===== config.mk =====
export PLATFORM = ihp-sg13g2
export DESIGN_NAME = calc_key_sequencer_flat
export DESIGN_NICKNAME = d
export VERILOG_FILES = /design/src/rtl/calc_pkg.sv /design/src/rtl/calc_key_sequencer_if.sv /design/src/rtl/calc_digit_accum.sv /design/src/rtl/calc_key_sequencer.sv /design/src/flat_wrapper.sv
export SDC_FILE = /design/constraint.sdc
export NUM_CORES = 1
export LEC_CHECK = 0
export BUFFER_PORTS_ARGS = -buffer_cell sg13g2_buf_2
export CAP_MARGIN = 20
export CORE_UTILIZATION = 45
export DETAILED_ROUTE_END_ITERATION = 16
export GPL_ROUTABILITY_DRIVEN = 0
export PLACE_DENSITY = 0.63
export SLEW_MARGIN = 0
export SYNTH_ARGS = -nofsm -noshare
export SYNTH_HDL_FRONTEND = slang
export SYNTH_SLANG_ARGS = --single-unit

===== constraint.sdc =====
create_clock -name clk -period 3.63 [get_ports clk]
set_input_delay 0.726 -clock clk [delete_from_list [all_inputs] [get_ports clk]]
set_output_delay 0.726 -clock clk [all_outputs]
set_load 0.02 [all_outputs]

===== src/rtl/calc_pkg.sv =====
// Shared definitions for the calculator key sequencer: key codes, operation
// and state encodings, operand width and the digit-key decoder.
// Optional feature macro: CALC_SEQ_HEX_EN (accepts hex digit keys 0x0A-0x0F).
package calc_pkg;

    localparam int OPERAND_W = 8;

    localparam logic [4:0] KEY_AND    = 5'h10;
    localparam logic [4:0] KEY_OR     = 5'h11;
    localparam logic [4:0] KEY_XOR    = 5'h12;
    localparam logic [4:0] KEY_XNOR   = 5'h13;
    localparam logic [4:0] KEY_EQUALS = 5'h1E;
    localparam logic [4:0] KEY_CLEAR  = 5'h1F;

    typedef enum logic [1:0] {
        OP_AND  = 2'd0,
        OP_OR   = 2'd1,
        OP_XOR  = 2'd2,
        OP_XNOR = 2'd3
    } op_sel_e;

    typedef enum logic [1:0] {
        ENTER_A = 2'd0,
        ENTER_B = 2'd1,
        ISSUE   = 2'd2
    } seq_state_e;

    // Digit keys live in the lower half of the code space; decimal builds
    // only accept 0-9, so 0x0A-0x0F fall through as ignored codes.
    function automatic logic isDigitKey(input logic [4:0] code);
`ifdef CALC_SEQ_HEX_EN
        return code[4] == 1'b0;
`else
        return (code[4] == 1'b0) && (code[3:0] <= 4'd9);
`endif
    endfunction

    function automatic logic isOpKey(input logic [4:0] code);
        return code inside {KEY_AND, KEY_OR, KEY_XOR, KEY_XNOR};
    endfunction

endpackage


===== src/rtl/calc_key_sequencer_if.sv =====
// Key-strobe and issue handshake bundle between keypad decoder, sequencer
// and the downstream logic units. The sequencer uses the slave modport; the
// environment around it (keypad side and logic-unit side) uses master.
interface calc_key_sequencer_if;
    import calc_pkg::*;

    logic                 key_valid;
    logic [4:0]           key_code;
    logic                 key_ready;
    logic [OPERAND_W-1:0] op_a;
    logic [OPERAND_W-1:0] op_b;
    logic [1:0]           op_sel;
    logic                 issue_valid;
    logic                 issue_ready;

    modport slave (
        input  key_valid, key_code, issue_ready,
        output key_ready, op_a, op_b, op_sel, issue_valid
    );

    modport master (
        output key_valid, key_code, issue_ready,
        input  key_ready, op_a, op_b, op_sel, issue_valid
    );

endinterface


===== src/rtl/calc_digit_accum.sv =====
// Combinational digit accumulator: next = acc*radix + digit, saturating at 255.
// Radix is 16 when CALC_SEQ_HEX_EN is defined, otherwise 10.
module calc_digit_accum
    import calc_pkg::*;
(
    input  logic [OPERAND_W-1:0] acc_i,
    input  logic [3:0]           digit_i,
    output logic [OPERAND_W-1:0] next_o,
    output logic                 sat_o
);

    logic [11:0] wide;

    // Twelve bits hold the worst case (255*16+15) so the overflow test is exact.
    always_comb begin
        wide = '0;
`ifdef CALC_SEQ_HEX_EN
        wide = {acc_i, 4'd0} + {8'd0, digit_i};
`else
        wide = ({4'd0, acc_i} * 12'd10) + {8'd0, digit_i};
`endif
        sat_o  = wide > 12'd255;
        next_o = sat_o ? 8'hFF : wide[7:0];
    end

endmodule


===== src/rtl/calc_key_sequencer.sv =====
// Operand-entry sequencer: collects two operands and an operation from key
// strobes and hands {op_a, op_b, op_sel} downstream over valid/ready.
// Optional feature macro: CALC_SEQ_HEX_EN (hex digit entry, via calc_pkg and
// calc_digit_accum).
module calc_key_sequencer
    import calc_pkg::*;
(
    input  logic                 clk,
    input  logic                 rst_n,
    calc_key_sequencer_if.slave  bus,
    output logic [OPERAND_W-1:0] entry_value,
    output logic                 ovf
);

    seq_state_e           state_q;
    logic [OPERAND_W-1:0] opA_q;
    logic [OPERAND_W-1:0] opB_q;
    op_sel_e              opSel_q;
    logic                 ovf_q;

    logic                 keyFire;
    logic                 isDigit;
    logic                 isOp;
    logic                 isEquals;
    logic                 isClear;
    logic [OPERAND_W-1:0] accIn;
    logic [OPERAND_W-1:0] accNext_d;
    logic                 accSat_d;

    assign bus.key_ready   = (state_q != ISSUE);
    assign bus.issue_valid = (state_q == ISSUE);
    assign bus.op_a        = opA_q;
    assign bus.op_b        = opB_q;
    assign bus.op_sel      = opSel_q;
    assign entry_value     = (state_q == ENTER_A) ? opA_q : opB_q;
    assign ovf             = ovf_q;

    assign keyFire  = bus.key_valid && bus.key_ready;
    assign isDigit  = isDigitKey(bus.key_code);
    assign isOp     = isOpKey(bus.key_code);
    assign isEquals = (bus.key_code == KEY_EQUALS);
    assign isClear  = (bus.key_code == KEY_CLEAR);
    assign accIn    = (state_q == ENTER_B) ? opB_q : opA_q;

    calc_digit_accum uAccum (
        .acc_i   (accIn),
        .digit_i (bus.key_code[3:0]),
        .next_o  (accNext_d),
        .sat_o   (accSat_d)
    );

    // Entry FSM: digits feed the active operand, op/equals/clear steer the state, ISSUE waits for the handshake.
    always_ff @(posedge clk or negedge rst_n) begin
        if (!rst_n) begin
            state_q <= ENTER_A;
            opA_q   <= '0;
            opB_q   <= '0;
            opSel_q <= OP_AND;
            ovf_q   <= 1'b0;
        end else begin
            case (state_q)
                ENTER_A, ENTER_B: begin
                    if (keyFire) begin
                        if (isDigit) begin
                            if (state_q == ENTER_A) opA_q <= accNext_d;
                            else                    opB_q <= accNext_d;
                            if (accSat_d) ovf_q <= 1'b1;
                        end else if (isOp) begin
                            opSel_q <= op_sel_e'(bus.key_code[1:0]);
                            if (state_q == ENTER_A) begin
                                opB_q   <= '0;
                                state_q <= ENTER_B;
                            end
                        end else if (isEquals) begin
                            if (state_q == ENTER_B) state_q <= ISSUE;
                        end else if (isClear) begin
                            opA_q   <= '0;
                            opB_q   <= '0;
                            opSel_q <= OP_AND;
                            ovf_q   <= 1'b0;
                            state_q <= ENTER_A;
                        end
                    end
                end
                ISSUE: begin
                    if (bus.issue_ready) begin
                        opA_q   <= '0;
                        opB_q   <= '0;
                        state_q <= ENTER_A;
                    end
                end
                default: state_q <= ENTER_A;
            endcase
        end
    end

endmodule


===== src/flat_wrapper.sv =====
// flat-port wrapper written by rule: the top's interface ports become plain ports
module calc_key_sequencer_flat import calc_pkg::*;
  (clk, rst_n, entry_value, ovf, bus_key_valid, bus_key_code, bus_issue_ready, bus_key_ready, bus_op_a, bus_op_b, bus_op_sel, bus_issue_valid);
  calc_key_sequencer_if bus_i ();
  input  logic clk;
  input  logic rst_n;
  output logic [OPERAND_W-1:0] entry_value;
  output logic ovf;
  input wire logic [$bits(bus_i.key_valid)-1:0] bus_key_valid;
  input wire logic [$bits(bus_i.key_code)-1:0] bus_key_code;
  input wire logic [$bits(bus_i.issue_ready)-1:0] bus_issue_ready;
  output wire logic [$bits(bus_i.key_ready)-1:0] bus_key_ready;
  output wire logic [$bits(bus_i.op_a)-1:0] bus_op_a;
  output wire logic [$bits(bus_i.op_b)-1:0] bus_op_b;
  output wire logic [$bits(bus_i.op_sel)-1:0] bus_op_sel;
  output wire logic [$bits(bus_i.issue_valid)-1:0] bus_issue_valid;
  assign bus_i.key_valid = bus_key_valid;
  assign bus_i.key_code = bus_key_code;
  assign bus_i.issue_ready = bus_issue_ready;
  assign bus_key_ready = bus_i.key_ready;
  assign bus_op_a = bus_i.op_a;
  assign bus_op_b = bus_i.op_b;
  assign bus_op_sel = bus_i.op_sel;
  assign bus_issue_valid = bus_i.issue_valid;
  calc_key_sequencer u_core (.clk(clk), .rst_n(rst_n), .bus(bus_i), .entry_value(entry_value), .ovf(ovf));
endmodule

# After elaboration in Yosys (flattened, before gate mapping)
# Index checks and enable logic that the tools add are counted.
# totals
reg_bits	21
latch_bits	0
ramBits	0
mem_bits_ro	0
output_inout_bits	29
n_memories	0
# classes
addsub	1
multipliers	1
n_div	0
n_lt_le_gt_ge	2
n_eq_ne	27
shift	0
muxes	33
n_bitwise	2
reduce_logical	13
# ops
operator	count
two-way mux 8 bit	15
case mux 8 bit (2 select lines)	2
== test 5 bit, second input constant	6
two-way mux 2 bit	10
AND reduction 7 bit	2
adder 12 x 4 -> 12 bit	1
> comparator 12 x 8 -> 1 bit, second input constant	1
AND reduction 6 bit	2
multiplier 8 x 3 -> 11 bit, second input constant	1
!= test 3 bit, second input constant	3
!= test 2 x 1 -> 1 bit, second input constant	4
!= test 2 bit, second input constant	4
!= test 4 x 1 -> 1 bit, second input constant	2
!= test 4 x 3 -> 1 bit, second input constant	2
!= test 3 x 2 -> 1 bit, second input constant	2
nonzero test 2 bit	3
two-way mux 1 bit	5
AND reduction 5 bit	1
<= comparator 4 bit, second input constant	1
!= test 4 x 2 -> 1 bit, second input constant	1
case mux 2 bit (2 select lines)	1
nonzero test 4 bit	1
!= test 3 x 1 -> 1 bit, second input constant	1
== test 2 x 1 -> 1 bit, second input constant	1
5 further kinds	7

# Longest topological paths before layout
# Gate-level depths: netlist of run 1.
# logic_depth
ltp_word	10
depth_mapped	11

# Modules after synthesis
# Synthesis of run 1 repeated with hierarchy kept, for this count alone.
# hier_totals
cells_unflattened	226
area_unflattened_um2	3421.8
# modules_own_cells
module	n_inst	cells_each	area_per_inst_um2
calc_key_sequencer	1	112	2169.9
calc_digit_accum	1	114	1251.9

# Least setup slack after synthesis of run 1
# No wires, ideal clock.
# synth_path
path_kind	input to register
startpoint	in bus_key_code[1]
endpoint	reg u_core.opA_q[0], in the netlist u_core.bus.op_a[0]
setup_ns	0.128
arrival_ns	1.645
required_time_ns	3.502
setup_slack_ns	1.857
path_stages	7
path_buffers	0
cell_sequence	and2_1 > and3_1 > and2_1 > a21oi_1 > nor2_1 > nand2_1 > o21ai_1
# synth_via
elab_chain_len	7
word_cells_on_any_way	21
classes_between	add/sub (1); order compare (2); eq/ne (10); mux (5); reduce/logical (3)
# synth_rtl
item	line_no	text
start: declaration	flat_wrapper.sv:10	input wire logic [$bits(bus_i.key_code)-1:0] bus_key_code;
adder 12 x 4 -> 12 bit	calc_digit_accum.sv:20	wide = ({4'd0, acc_i} * 12'd10) + {8'd0, digit_i};
> comparator 12 x 8 -> 1 bit	calc_digit_accum.sv:22	sat_o = wide > 12'd255;
two-way mux 8 bit	calc_digit_accum.sv:23	next_o = sat_o ? 8'hFF : wide[7:0];
two-way mux 8 bit	calc_key_sequencer.sv:65	if (state_q == ENTER_A) opA_q <= accNext_d;
two-way mux 8 bit	calc_key_sequencer.sv:64	if (isDigit) begin
two-way mux 8 bit	calc_key_sequencer.sv:63	if (keyFire) begin
case mux 8 bit (2 select lines)	calc_key_sequencer.sv:61	case (state_q)
end signal: assignment	calc_key_sequencer.sv:65	
end: declaration	calc_key_sequencer.sv:16	logic [OPERAND_W-1:0] opA_q;
# Parallel ways exist; a longest one is shown, timed or not. The select of a mux whose other input is x is not followed.
# A chain may end at the register's enable or synchronous reset.

# Worst setup path after layout of run 1
# layout_path
startpoint	in bus_key_code[1]
endpoint	reg u_core.opA_q[6], in the netlist u_core.bus.op_a[6]
# Same word-level chain as after synthesis.

==> flow_metrics.py, run 1 <==
metrics = {
    "status": {
        "status": "complete, no violations",
    },
    "sta": {
        "worst_slew_pin_slew_ns": 0.309,
        "rsz0062_at_grt": "no",
        "finClkSkew_ns": 0.00349,
        "hold_violations": 0,
        "fin_ws_ns": 1.68,
        "timing.final.crit_period_ns": 1.95,
        "slew_headroom_pct": 87.7,
        "fin_setup_tns_ns": 0,
        "finalMaxSlewViolations": 0,
        "whs_ns": 0.294,
        "period_share_pct": 53.9,
        "timing.fmax_mhz": 512,
        "drv_fanout": 0,
        "finalSetupViolations": 0,
    },
    "power": {
        "pwr_density_cell_nw_per_um2": 379,
        "p_switching_mw": 0.512,
        "p_leak_nw": 210,
        "seq_power_share_pct": 39.8,
        "p_comb_share_pct": 52.1,
        "power.share.clock_pct": 8.1,
        "switching_share_pct": 39.0,
        "power.internal_mw": 0.801,
        "ir_drop_uv": 6040,
    },
    "floorplanning": {
        "io_pins": 38,
        "core_um2": 6550,
        "fp-row-count": 21,
        "die_w_um": 118,
        "die_h_um": 118,
        "dieArea_um2": 13900,
        "taps": 0,
        "initial_core_util_pct": 47.1,
    },
    "placed_design": {
        "portBuffers": 37,
        "place_ws_ns": 1.50,
        "dp_hpwl_um": 5010,
    },
    "clock_tree": {
        "clock_path_buffers": 2,
        "root_buffer": "buf_4",
        "cts_made_buffers": 5,
        "ctsResizeCount": 0,
        "cts.sinks": 21,
        "hold_buffers": 0,
        "cts_setup_buffers": 0,
        "cts.clk_slew.worst_paths_ns": 0.04,
        "clkLatencyLatePin_ns": 0.19,
        "cts_max_level": 2,
        "cts_tree": "done",
    },
    "logic_synthesis": {
        "seq_area_frac_synth_pct": 33.3,
        "synth_top_area_share_pct": 33.3,
        "syn-num-nets": 211,
        "synth_area_per_cell_um2": 15.3,
        "synthTopCellsByArea": "dfrbpq_1 33%, mux2_1 14%, xnor2_1 7.1%",
        "yosysMostFrequentCell": "mux2_1",
        "synth.distinct_cells": 29,
        "yosysWarnings": 1,
        "synth_largest_area_cell": "dfrbpq_1",
        "synth_common_cells": "24 x mux2_1, 22 x o21ai_1, 21 x dfrbpq_1",
        "synth-seq-cells": 21,
        "synthCells": 202,
        "synthFlopType": "dfrbpq_1",
        "synth_area_um2": 3090,
    },
    "hold_path": {
        "min-delay-path-class": "reg -> reg",
        "whs_endpoint": "u_core.ovf",
        "hp-start": "u_core.ovf",
        "whs_path_depth": 2,
    },
    "worst_setup_path": {
        "cp_max_fo": 6,
        "crit_start": "bus_key_code[1]",
        "worst_path_largest_cell_delay_ns": 0.30,
        "reg2reg_to": "u_core.ovf",
        "path_common_cell": "and2_1",
        "arrival_ns": 2.01,
        "path_class": "in -> reg",
        "ff2ff_path_depth": 10,
        "crit_required_ns": 3.68,
        "rrSetupSlack_ns": 1.72,
        "end_kind": "flop",
        "slowest_stage": "nor2_1",
        "start_kind": "primary input",
        "crit_chain": "buf_2 -> and2_1 -> and3_1 -> and2_1 -> a21oi_1 -> nor2_1 -> nand2_1 -> o21ai_1",
        "r2r_start": "u_core.state_q[1]",
    },
    "global_routing": {
        "grt_usage_pct": 6.45,
        "grt.overflow.total": 0,
        "grt_pass1_vias": 1602,
        "grt_pass1_wl_um": 10100,
        "grt_max_degree": 9,
        "antenna_found_initial": 0,
    },
    "detailed_routing": {
        "wire_per_inst_um": 24.6,
        "drtIter0Drc": 84,
        "drt-total-wl_um": 6220,
        "ant_nets": 0,
        "routedLengthmetal2_um": 3180,
        "drc": 0,
        "wl_metal4_um": 91,
        "vias": 1530,
        "metal3_length_um": 2940,
        "drt_pass1_iterations": 4,
        "avgViaCountPerCell": 6.05,
    },
    "cells_and_area": {
        "area_growth_pct": 12.4,
        "fillers": 382,
        "drive_above_1_share_pct": 19.8,
        "num-nets-final": 261,
        "n_antenna_cell": 0,
        "post-route-util_pct": 53.0,
    },
    "job": {
        "cap_violations": 0,
    },
}
==> power groups by stage <==
stage	logic [mW]	clock network [mW]	registers, mW
6_report	0.685	0.106	0.523
5_1_grt	0.755	0.116	0.537
4_1_cts	0.692	0.109	0.524
3_5_place_dp	0.686	0	0.528
3_3_place_gp	0.688	0	0.528
2_1_floorplan	0.483	0	0.543
==> flip-flops by register name, summed over array words and instances (netlist names) <==
register           cells
u_core.bus.op_b        8
u_core.ovf             1
u_core.state_q         2
u_core.bus.op_a        8
u_core.bus.op_sel      2
==> layout by cell type (no fill, tap or decap), types with 2 or more instances in the layout <==
cell type	instances
a21o_1	2
a21oi_1	10
a21oi_2	5
a221oi_1	4
a22oi_1	5
and2_1	5
and3_1	2
buf_1	13
buf_2	37
buf_4	5
dfrbpq_1	21
inv_1	15
mux2_1	24
nand2_1	18
nand2b_1	3
nand3_1	3
nand3b_1	2
nand4_1	2
nor2_1	14
nor2b_1	8
nor3_1	4
o21ai_1	22
or2_1	2
or4_1	2
xnor2_1	15
xor2_1	6
==> routing by layer <==
| layer | GRT usage, % | up-vias | part of all wire [%] |
|---|---|---|---|
| Metal5 | 0 | - | 0 |
| Metal1 | - | 818 | - |
| Metal4 | 0 | 0 | 1.5 |
| Metal2 | 15.8 | 695 | 51 |
| Metal3 | 10.6 | 17 | 47 |
==> kinds of logic after synthesis <==
| logic type | synth area share (%) |
|---|---|
| simple gates | 20.0 |
| compound gates | 16.2 |
| mux | 14.1 |
| xor+xnor | 9.87 |
| flops | 33.3 |
| buf+inv | 6.52 |
==> worst max path at each step <==
| stage | to | slack, ns | cells after the start |
|---|---|---|---|
| detailed placement | u_core.bus.op_a[6] | 1.50 | 8 |
| finish | u_core.bus.op_a[6] | 1.68 | 8 |
| global placement | u_core.bus.op_a[0] | 1.47 | 8 |
| global route | u_core.ovf | 1.49 | 10 |
| floorplan | u_core.bus.op_a[0] | 1.86 | 7 |
| CTS | entry_value[6] | 1.64 | 5 |
==> critical path, delay by kind of cell <==
| family | cells | cell delay (ns) |
|---|---|---|
| AOI/OAI and AO/OA | 2 | 0.28 |
| and+or+nand+nor | 5 | 0.91 |
| buffers and inverters | 1 | 0.09 |
==> final cells by class <==
type	count	area (um2)	share of cell area, %
clock buffers	5	72.6	2.09
clock inverters	3	16.3	0.470
inverters	12	65.3	1.88
multi-input cells	162	1860	53.5
flip-flops and latches	21	1030	29.6
repair buffers	50	430	12.4
==> through the flow <==
| stage | power (mW) | std cells | cell area (um2) |
|---|---|---|---|
| 6_report | 1.31 | 253 | 3470 |
| 5_1_grt | 1.41 | 253 | 3470 |
| 4_1_cts | 1.32 | 253 | 3470 |
| 3_5_place_dp | 1.21 | 245 | 3380 |
| 3_3_place_gp | 1.22 | 245 | 3380 |
| 2_1_floorplan | 1.03 | 202 | 3090 |
No activity file was read; power rests on OpenSTA's default activity.
==> run 2, diff against run 1 <==
Clock period 3.63 ns to 1.8 ns, I/O delays scaled along.
==> run 2 against run 1 <==
Net effect:
- die area stayed put
- combinational power is 120% higher
- via count increased by 3.0%
- sequential power is 100% higher
- non-clock buffer count increased by 16
- hold slack got worse by 0.0024 ns
- total power grew 110%
- highest routed layer unchanged
==> flow_metrics.py, run 2 (synthesized netlist as in run 1, its figures left out) <==
metrics = {
    "status": {
        "status": "complete, no violations",
    },
    "sta": {
        "finalMaxSlewViolations": 0,
        "worst_slew_pin_slew_ns": 0.372,
        "timing.final.crit_period_ns": 1.68,
        "slew_headroom_pct": 85.2,
        "whs_ns": 0.292,
        "drv_fanout": 0,
        "finalSetupViolations": 0,
        "timing.fmax_mhz": 594,
        "fin_ws_ns": 0.118,
        "hold_violations": 0,
        "fin_setup_tns_ns": 0,
        "period_share_pct": 93.5,
        "finClkSkew_ns": 0.00726,
    },
    "worst_setup_path": {
        "start_kind": "flop",
        "slowest_stage": "dfrbpq_1",
        "path_class": "reg -> reg",
        "end_kind": "flop",
        "crit_required_ns": 1.85,
        "reg2reg_to": "u_core.bus.op_a[7]",
        "path_common_cell": "o21ai_1",
        "ff2ff_path_depth": 10,
        "worst_path_largest_cell_delay_ns": 0.29,
        "arrival_ns": 1.73,
        "crit_chain": "xor2_1 -> nand4_1 -> nand3b_1 -> a22oi_1 -> buf_1 -> nor3_2 -> buf_8 -> nor2b_1 -> o21ai_1 -> o21ai_1",
        "r2r_start": "u_core.bus.op_a[2]",
        "cp_max_fo": 7,
        "critPathBufInv": 2,
        "critPathTopFamily": "simple AND/OR/NAND/NOR gates",
        "rrSetupSlack_ns": 0.12,
    },
    "detailed_routing": {
        "ant_nets": 0,
        "drc": 0,
        "drtIter0Drc": 71,
        "drt_pass1_iterations": 4,
        "drt-total-wl_um": 6540,
        "wire_per_inst_um": 24.3,
        "avgViaCountPerCell": 5.86,
        "vias": 1576,
    },
    "clock_tree": {
        "cts.sinks": 21,
        "cts_tree": "done",
        "clkLatencyLatePin_ns": 0.19,
        "cts.clk_slew.worst_paths_ns": 0.05,
        "root_buffer": "buf_4",
        "cts_max_level": 2,
        "hold_buffers": 0,
        "cts_made_buffers": 5,
        "clock_path_buffers": 2,
    },
    "floorplanning": {
        "core_um2": 6550,
        "die_h_um": 118,
        "taps": 0,
        "dieArea_um2": 13900,
        "die_w_um": 118,
        "initial_core_util_pct": 47.1,
        "io_pins": 38,
        "fp-row-count": 21,
    },
    "placed_design": {
        "portBuffers": 37,
        "dp_hpwl_um": 5060,
        "place_ws_ns": 0.0969,
        "dp_cells": 251,
    },
    "cells_and_area": {
        "mostFrequentLayoutCell": "buf_2",
        "drive_above_1_share_pct": 20.8,
        "regArea_um2": 1030,
        "post-route-util_pct": 55.1,
        "num-nets-final": 277,
        "fillers": 388,
        "multiInputGateArea_um2": 1860,
        "area_growth_pct": 17.0,
        "most-common-layout-cells": "40 x buf_2, 25 x buf_1, 24 x mux2_1, 22 x o21ai_1, 20 x dfrbpq_1",
        "instances_no_fill": 269,
        "n_antenna_cell": 0,
    },
    "hold_path": {
        "whs_path_depth": 2,
        "whs_endpoint": "u_core.ovf",
        "min-delay-path-class": "reg -> reg",
        "hp-start": "u_core.ovf",
    },
    "global_routing": {
        "grt_usage_pct": 6.51,
        "grt_pass1_vias": 1666,
        "grt_pass1_wl_um": 10300,
        "grt_max_degree": 9,
        "antenna_found_initial": 0,
        "grt.overflow.total": 0,
    },
    "power": {
        "ir_drop_uv": 9070,
        "p_leak_nw": 200,
        "pwr_density_cell_nw_per_um2": 765,
    },
    "job": {
        "cap_violations": 0,
    },
}
==> run 2: worst max path at each step <==
| stage | to | cells past startpoint | startpoint |
|---|---|---|---|
| after floorplan | u_core.bus.op_a[5] | 10 | u_core.state_q[0] |
| after CTS | u_core.bus.op_a[5] | 8 | u_core.state_q[0] |
| after detailed placement | u_core.bus.op_a[0] | 9 | u_core.state_q[1] |
| final | u_core.bus.op_a[7] | 10 | u_core.bus.op_a[2] |
| after global routing | u_core.bus.op_b[6] | 8 | u_core.state_q[1] |
| after global placement | u_core.bus.op_a[0] | 9 | u_core.state_q[0] |
==> run 2: area by class of cell <==
| cell class | instances | area share (%) |
|---|---|---|
| multi-input cells | 162 | 51.5 |
| flip-flops and latches | 21 | 28.5 |
| repair buffers | 66 | 15.7 |
| clock buffers | 5 | 2.01 |
| inverters | 12 | 1.81 |
| clock inverters | 3 | 0.452 |
==> run 2: worst min-delay path: stages (launching register included) <==
cell and delay (ns):
dfrbpq_1 0.18, inv_1 0.03, a22oi_1 0.04
==> run 2: per-layer routing <==
layer,track usage [%],wire (um)
Metal4,0.171,100
Metal3,10.4,2940
Metal2,16.2,3500
Metal5,0,0
==> run 2: through the flow <==
stage          total power [mW]  instance area (um2)
6_report                   2.76                 3610
5_1_grt                    2.95                 3610
4_1_cts                    2.70                 3520
3_5_place_dp               2.48                 3430
3_3_place_gp               2.49                 3430
2_1_floorplan              2.07                 3090
==> run 2: timing repair <==
| action | 4_1_cts | 5_1_grt |
|---|---|---|
| setup endpoints to repair | 0 | 15 |
| resized for setup | 0 | 4 |
| setup buffers | 0 | 10 |
==> run 2: power by group <==
group | total [mW] | internal [mW] | switching (mW)
Clock | 0.215 | 0.107 | 0.107
Combinational | 1.48 | 0.700 | 0.784
Sequential | 1.06 | 0.873 | 0.191
Total | 2.76 | 1.68 | 1.08
==> run 3, diff against run 2 <==
Settings changed: REMOVE_ABC_BUFFERS set to 1.
==> run 3 against run 2 <==
Net effect:
- clock skew down 0.0021 ns
- largest cell class unchanged
- final cell count unchanged
- flip-flop and latch count unchanged
- critical path depth unchanged
- setup slack worse by 0.0052 ns
- largest power group unchanged
- total power up 1.2%
- die area unchanged
==> flow_metrics.py, run 3 (synthesized netlist as in run 1, its figures left out) <==
metrics = {
    "placed_design": {
        "dp_cells": 256,
        "place_area_um2": 3480,
        "portBuffers": 37,
        "dp_hpwl_um": 5180,
    },
    "cells_and_area": {
        "instances_no_fill": 269,
        "n_antenna_cell": 0,
        "num-nets-final": 277,
        "area_growth_pct": 17.5,
        "mostFrequentLayoutCell": "buf_2",
        "post-route-util_pct": 55.4,
        "most-common-layout-cells": "41 x buf_2, 24 x mux2_1, 23 x buf_1, 22 x o21ai_1, 20 x dfrbpq_1",
        "fin_area_um2": 3630,
        "drive_above_1_share_pct": 21.2,
    },
    "power": {
        "p_leak_nw": 200,
        "ir_drop_uv": 5350,
        "pwr_density_cell_nw_per_um2": 770,
    },
    "worst_setup_path": {
        "rrSetupSlack_ns": 0.11,
        "crit_start": "u_core.state_q[0]",
        "slowest_stage": "dfrbpq_2",
        "arrival_ns": 1.75,
        "r2r_start": "u_core.state_q[0]",
        "path_common_cell": "buf_1",
        "crit_chain": "nor2b_2 -> buf_1 -> nand3_1 -> and3_1 -> a221oi_1 -> buf_1 -> nor2b_1 -> xnor2_1 -> and2_1 -> o21ai_1",
        "worst_path_largest_cell_delay_ns": 0.21,
        "critPathTopFamily": "simple AND/OR/NAND/NOR gates",
        "reg2reg_to": "u_core.bus.op_b[6]",
        "end_kind": "flop",
        "start_kind": "flop",
        "critPathBufInv": 2,
        "endpoint": "u_core.bus.op_b[6]",
        "crit_cells": 10,
        "path_class": "reg -> reg",
        "crit_required_ns": 1.87,
        "cp_max_fo": 6,
        "ff2ff_path_depth": 10,
    },
    "floorplanning": {
        "io_pins": 38,
        "die_w_um": 118,
        "taps": 0,
        "dieArea_um2": 13900,
        "initial_core_util_pct": 47.1,
        "die_h_um": 118,
        "core_um2": 6550,
        "fp-row-count": 21,
    },
    "detailed_routing": {
        "wire_per_inst_um": 24.6,
        "drc": 0,
        "avgViaCountPerCell": 6.02,
        "drt_pass1_iterations": 4,
        "drt-total-wl_um": 6610,
        "vias": 1619,
        "drtIter0Drc": 99,
        "ant_nets": 0,
    },
    "status": {
        "status": "complete, no violations",
    },
    "sta": {
        "period_share_pct": 93.8,
        "slew_headroom_pct": 90.5,
        "timing.fmax_mhz": 593,
        "finClkSkew_ns": 0.00520,
        "worst_slew_pin_slew_ns": 0.237,
        "whs_ns": 0.288,
        "finalMaxSlewViolations": 0,
        "rsz0062_at_grt": "no",
        "drv_fanout": 0,
        "fin_setup_tns_ns": 0,
        "timing.final.crit_period_ns": 1.69,
        "hold_violations": 0,
        "finalSetupViolations": 0,
    },
    "global_routing": {
        "grt_pass1_vias": 1703,
        "grt_max_degree": 9,
        "grt_pass1_wl_um": 10600,
        "antenna_found_initial": 0,
        "grt.overflow.total": 0,
        "grt_usage_pct": 6.72,
    },
    "clock_tree": {
        "root_buffer": "buf_4",
        "cts.clk_slew.worst_paths_ns": 0.05,
        "cts_max_level": 2,
        "cts_made_buffers": 5,
        "cts_tree": "done",
        "hold_buffers": 0,
        "cts.sinks": 21,
        "clkLatencyLatePin_ns": 0.19,
        "clock_path_buffers": 2,
    },
    "job": {
        "cap_violations": 0,
    },
    "hold_path": {
        "min-delay-path-class": "reg -> reg",
    },
}
## run 3: cell count changes in the layout (fill, tap and decap cells not counted)
cell,delta
and2_1,+1
and2_2,-1
buf_8,+1
buf_1,-2
buf_2,+1
## run 3: through the flow
step / setup slack (ns) / power [mW]
after global placement: 0.104 / 2.52
final: 0.112 / 2.80
after global routing: 0.00806 / 2.99
after detailed placement: 0.0841 / 2.51
after CTS: 0.0652 / 2.74
after floorplan: 0.165 / 2.01
## run 3: final cells by class
class / instances / area (um2)
Inverter: 12 / 65.3
Sequential cell: 21 / 1030
Clock buffer: 5 / 72.6
Fill cell: 389 / 2920
Timing Repair Buffer: 66 / 586
Multi-Input combinational cell: 162 / 1860
Clock inverter: 3 / 16.3
## run 3: worst min-delay path by stage
stage	slack [ns]	cells past startpoint	startpoint	endpoint
6_report	0.29	2	u_core.ovf	u_core.ovf
5_1_grt	0.31	2	u_core.ovf	u_core.ovf
4_1_cts	0.29	2	u_core.ovf	u_core.ovf
3_5_place_dp	0.28	2	u_core.ovf	u_core.ovf
3_3_place_gp	0.28	2	u_core.ovf	u_core.ovf
2_1_floorplan	0.32	2	u_core.ovf	u_core.ovf
## run 3: worst min-delay path, delay by kind of cell (launching register included)
kind | cells | cell delay [ns]
flip-flops | 1 | 0.18
AO/OA/AOI/OAI | 1 | 0.04
buffers and inverters | 1 | 0.03
## run 3: power breakdown
group | switching [mW] | internal [mW]
clock | 0.107 | 0.107
combinational | 0.789 | 0.728
sequential | 0.191 | 0.873
## run 3: metal layers
layer   wire length [um]  up-vias  global-route usage, %
Metal1                 -      848                      -
Metal4               157        2                      0
Metal3              2990       39                   10.8
Metal2              3440      730                   16.8
Metal5                13        -                      0
## run 3: what timing repair did
item / in CTS / in global routing
setup buffers: 0 / 6
endpoints found under the setup margin: 0 / 15
gates resized for setup: 0 / 3
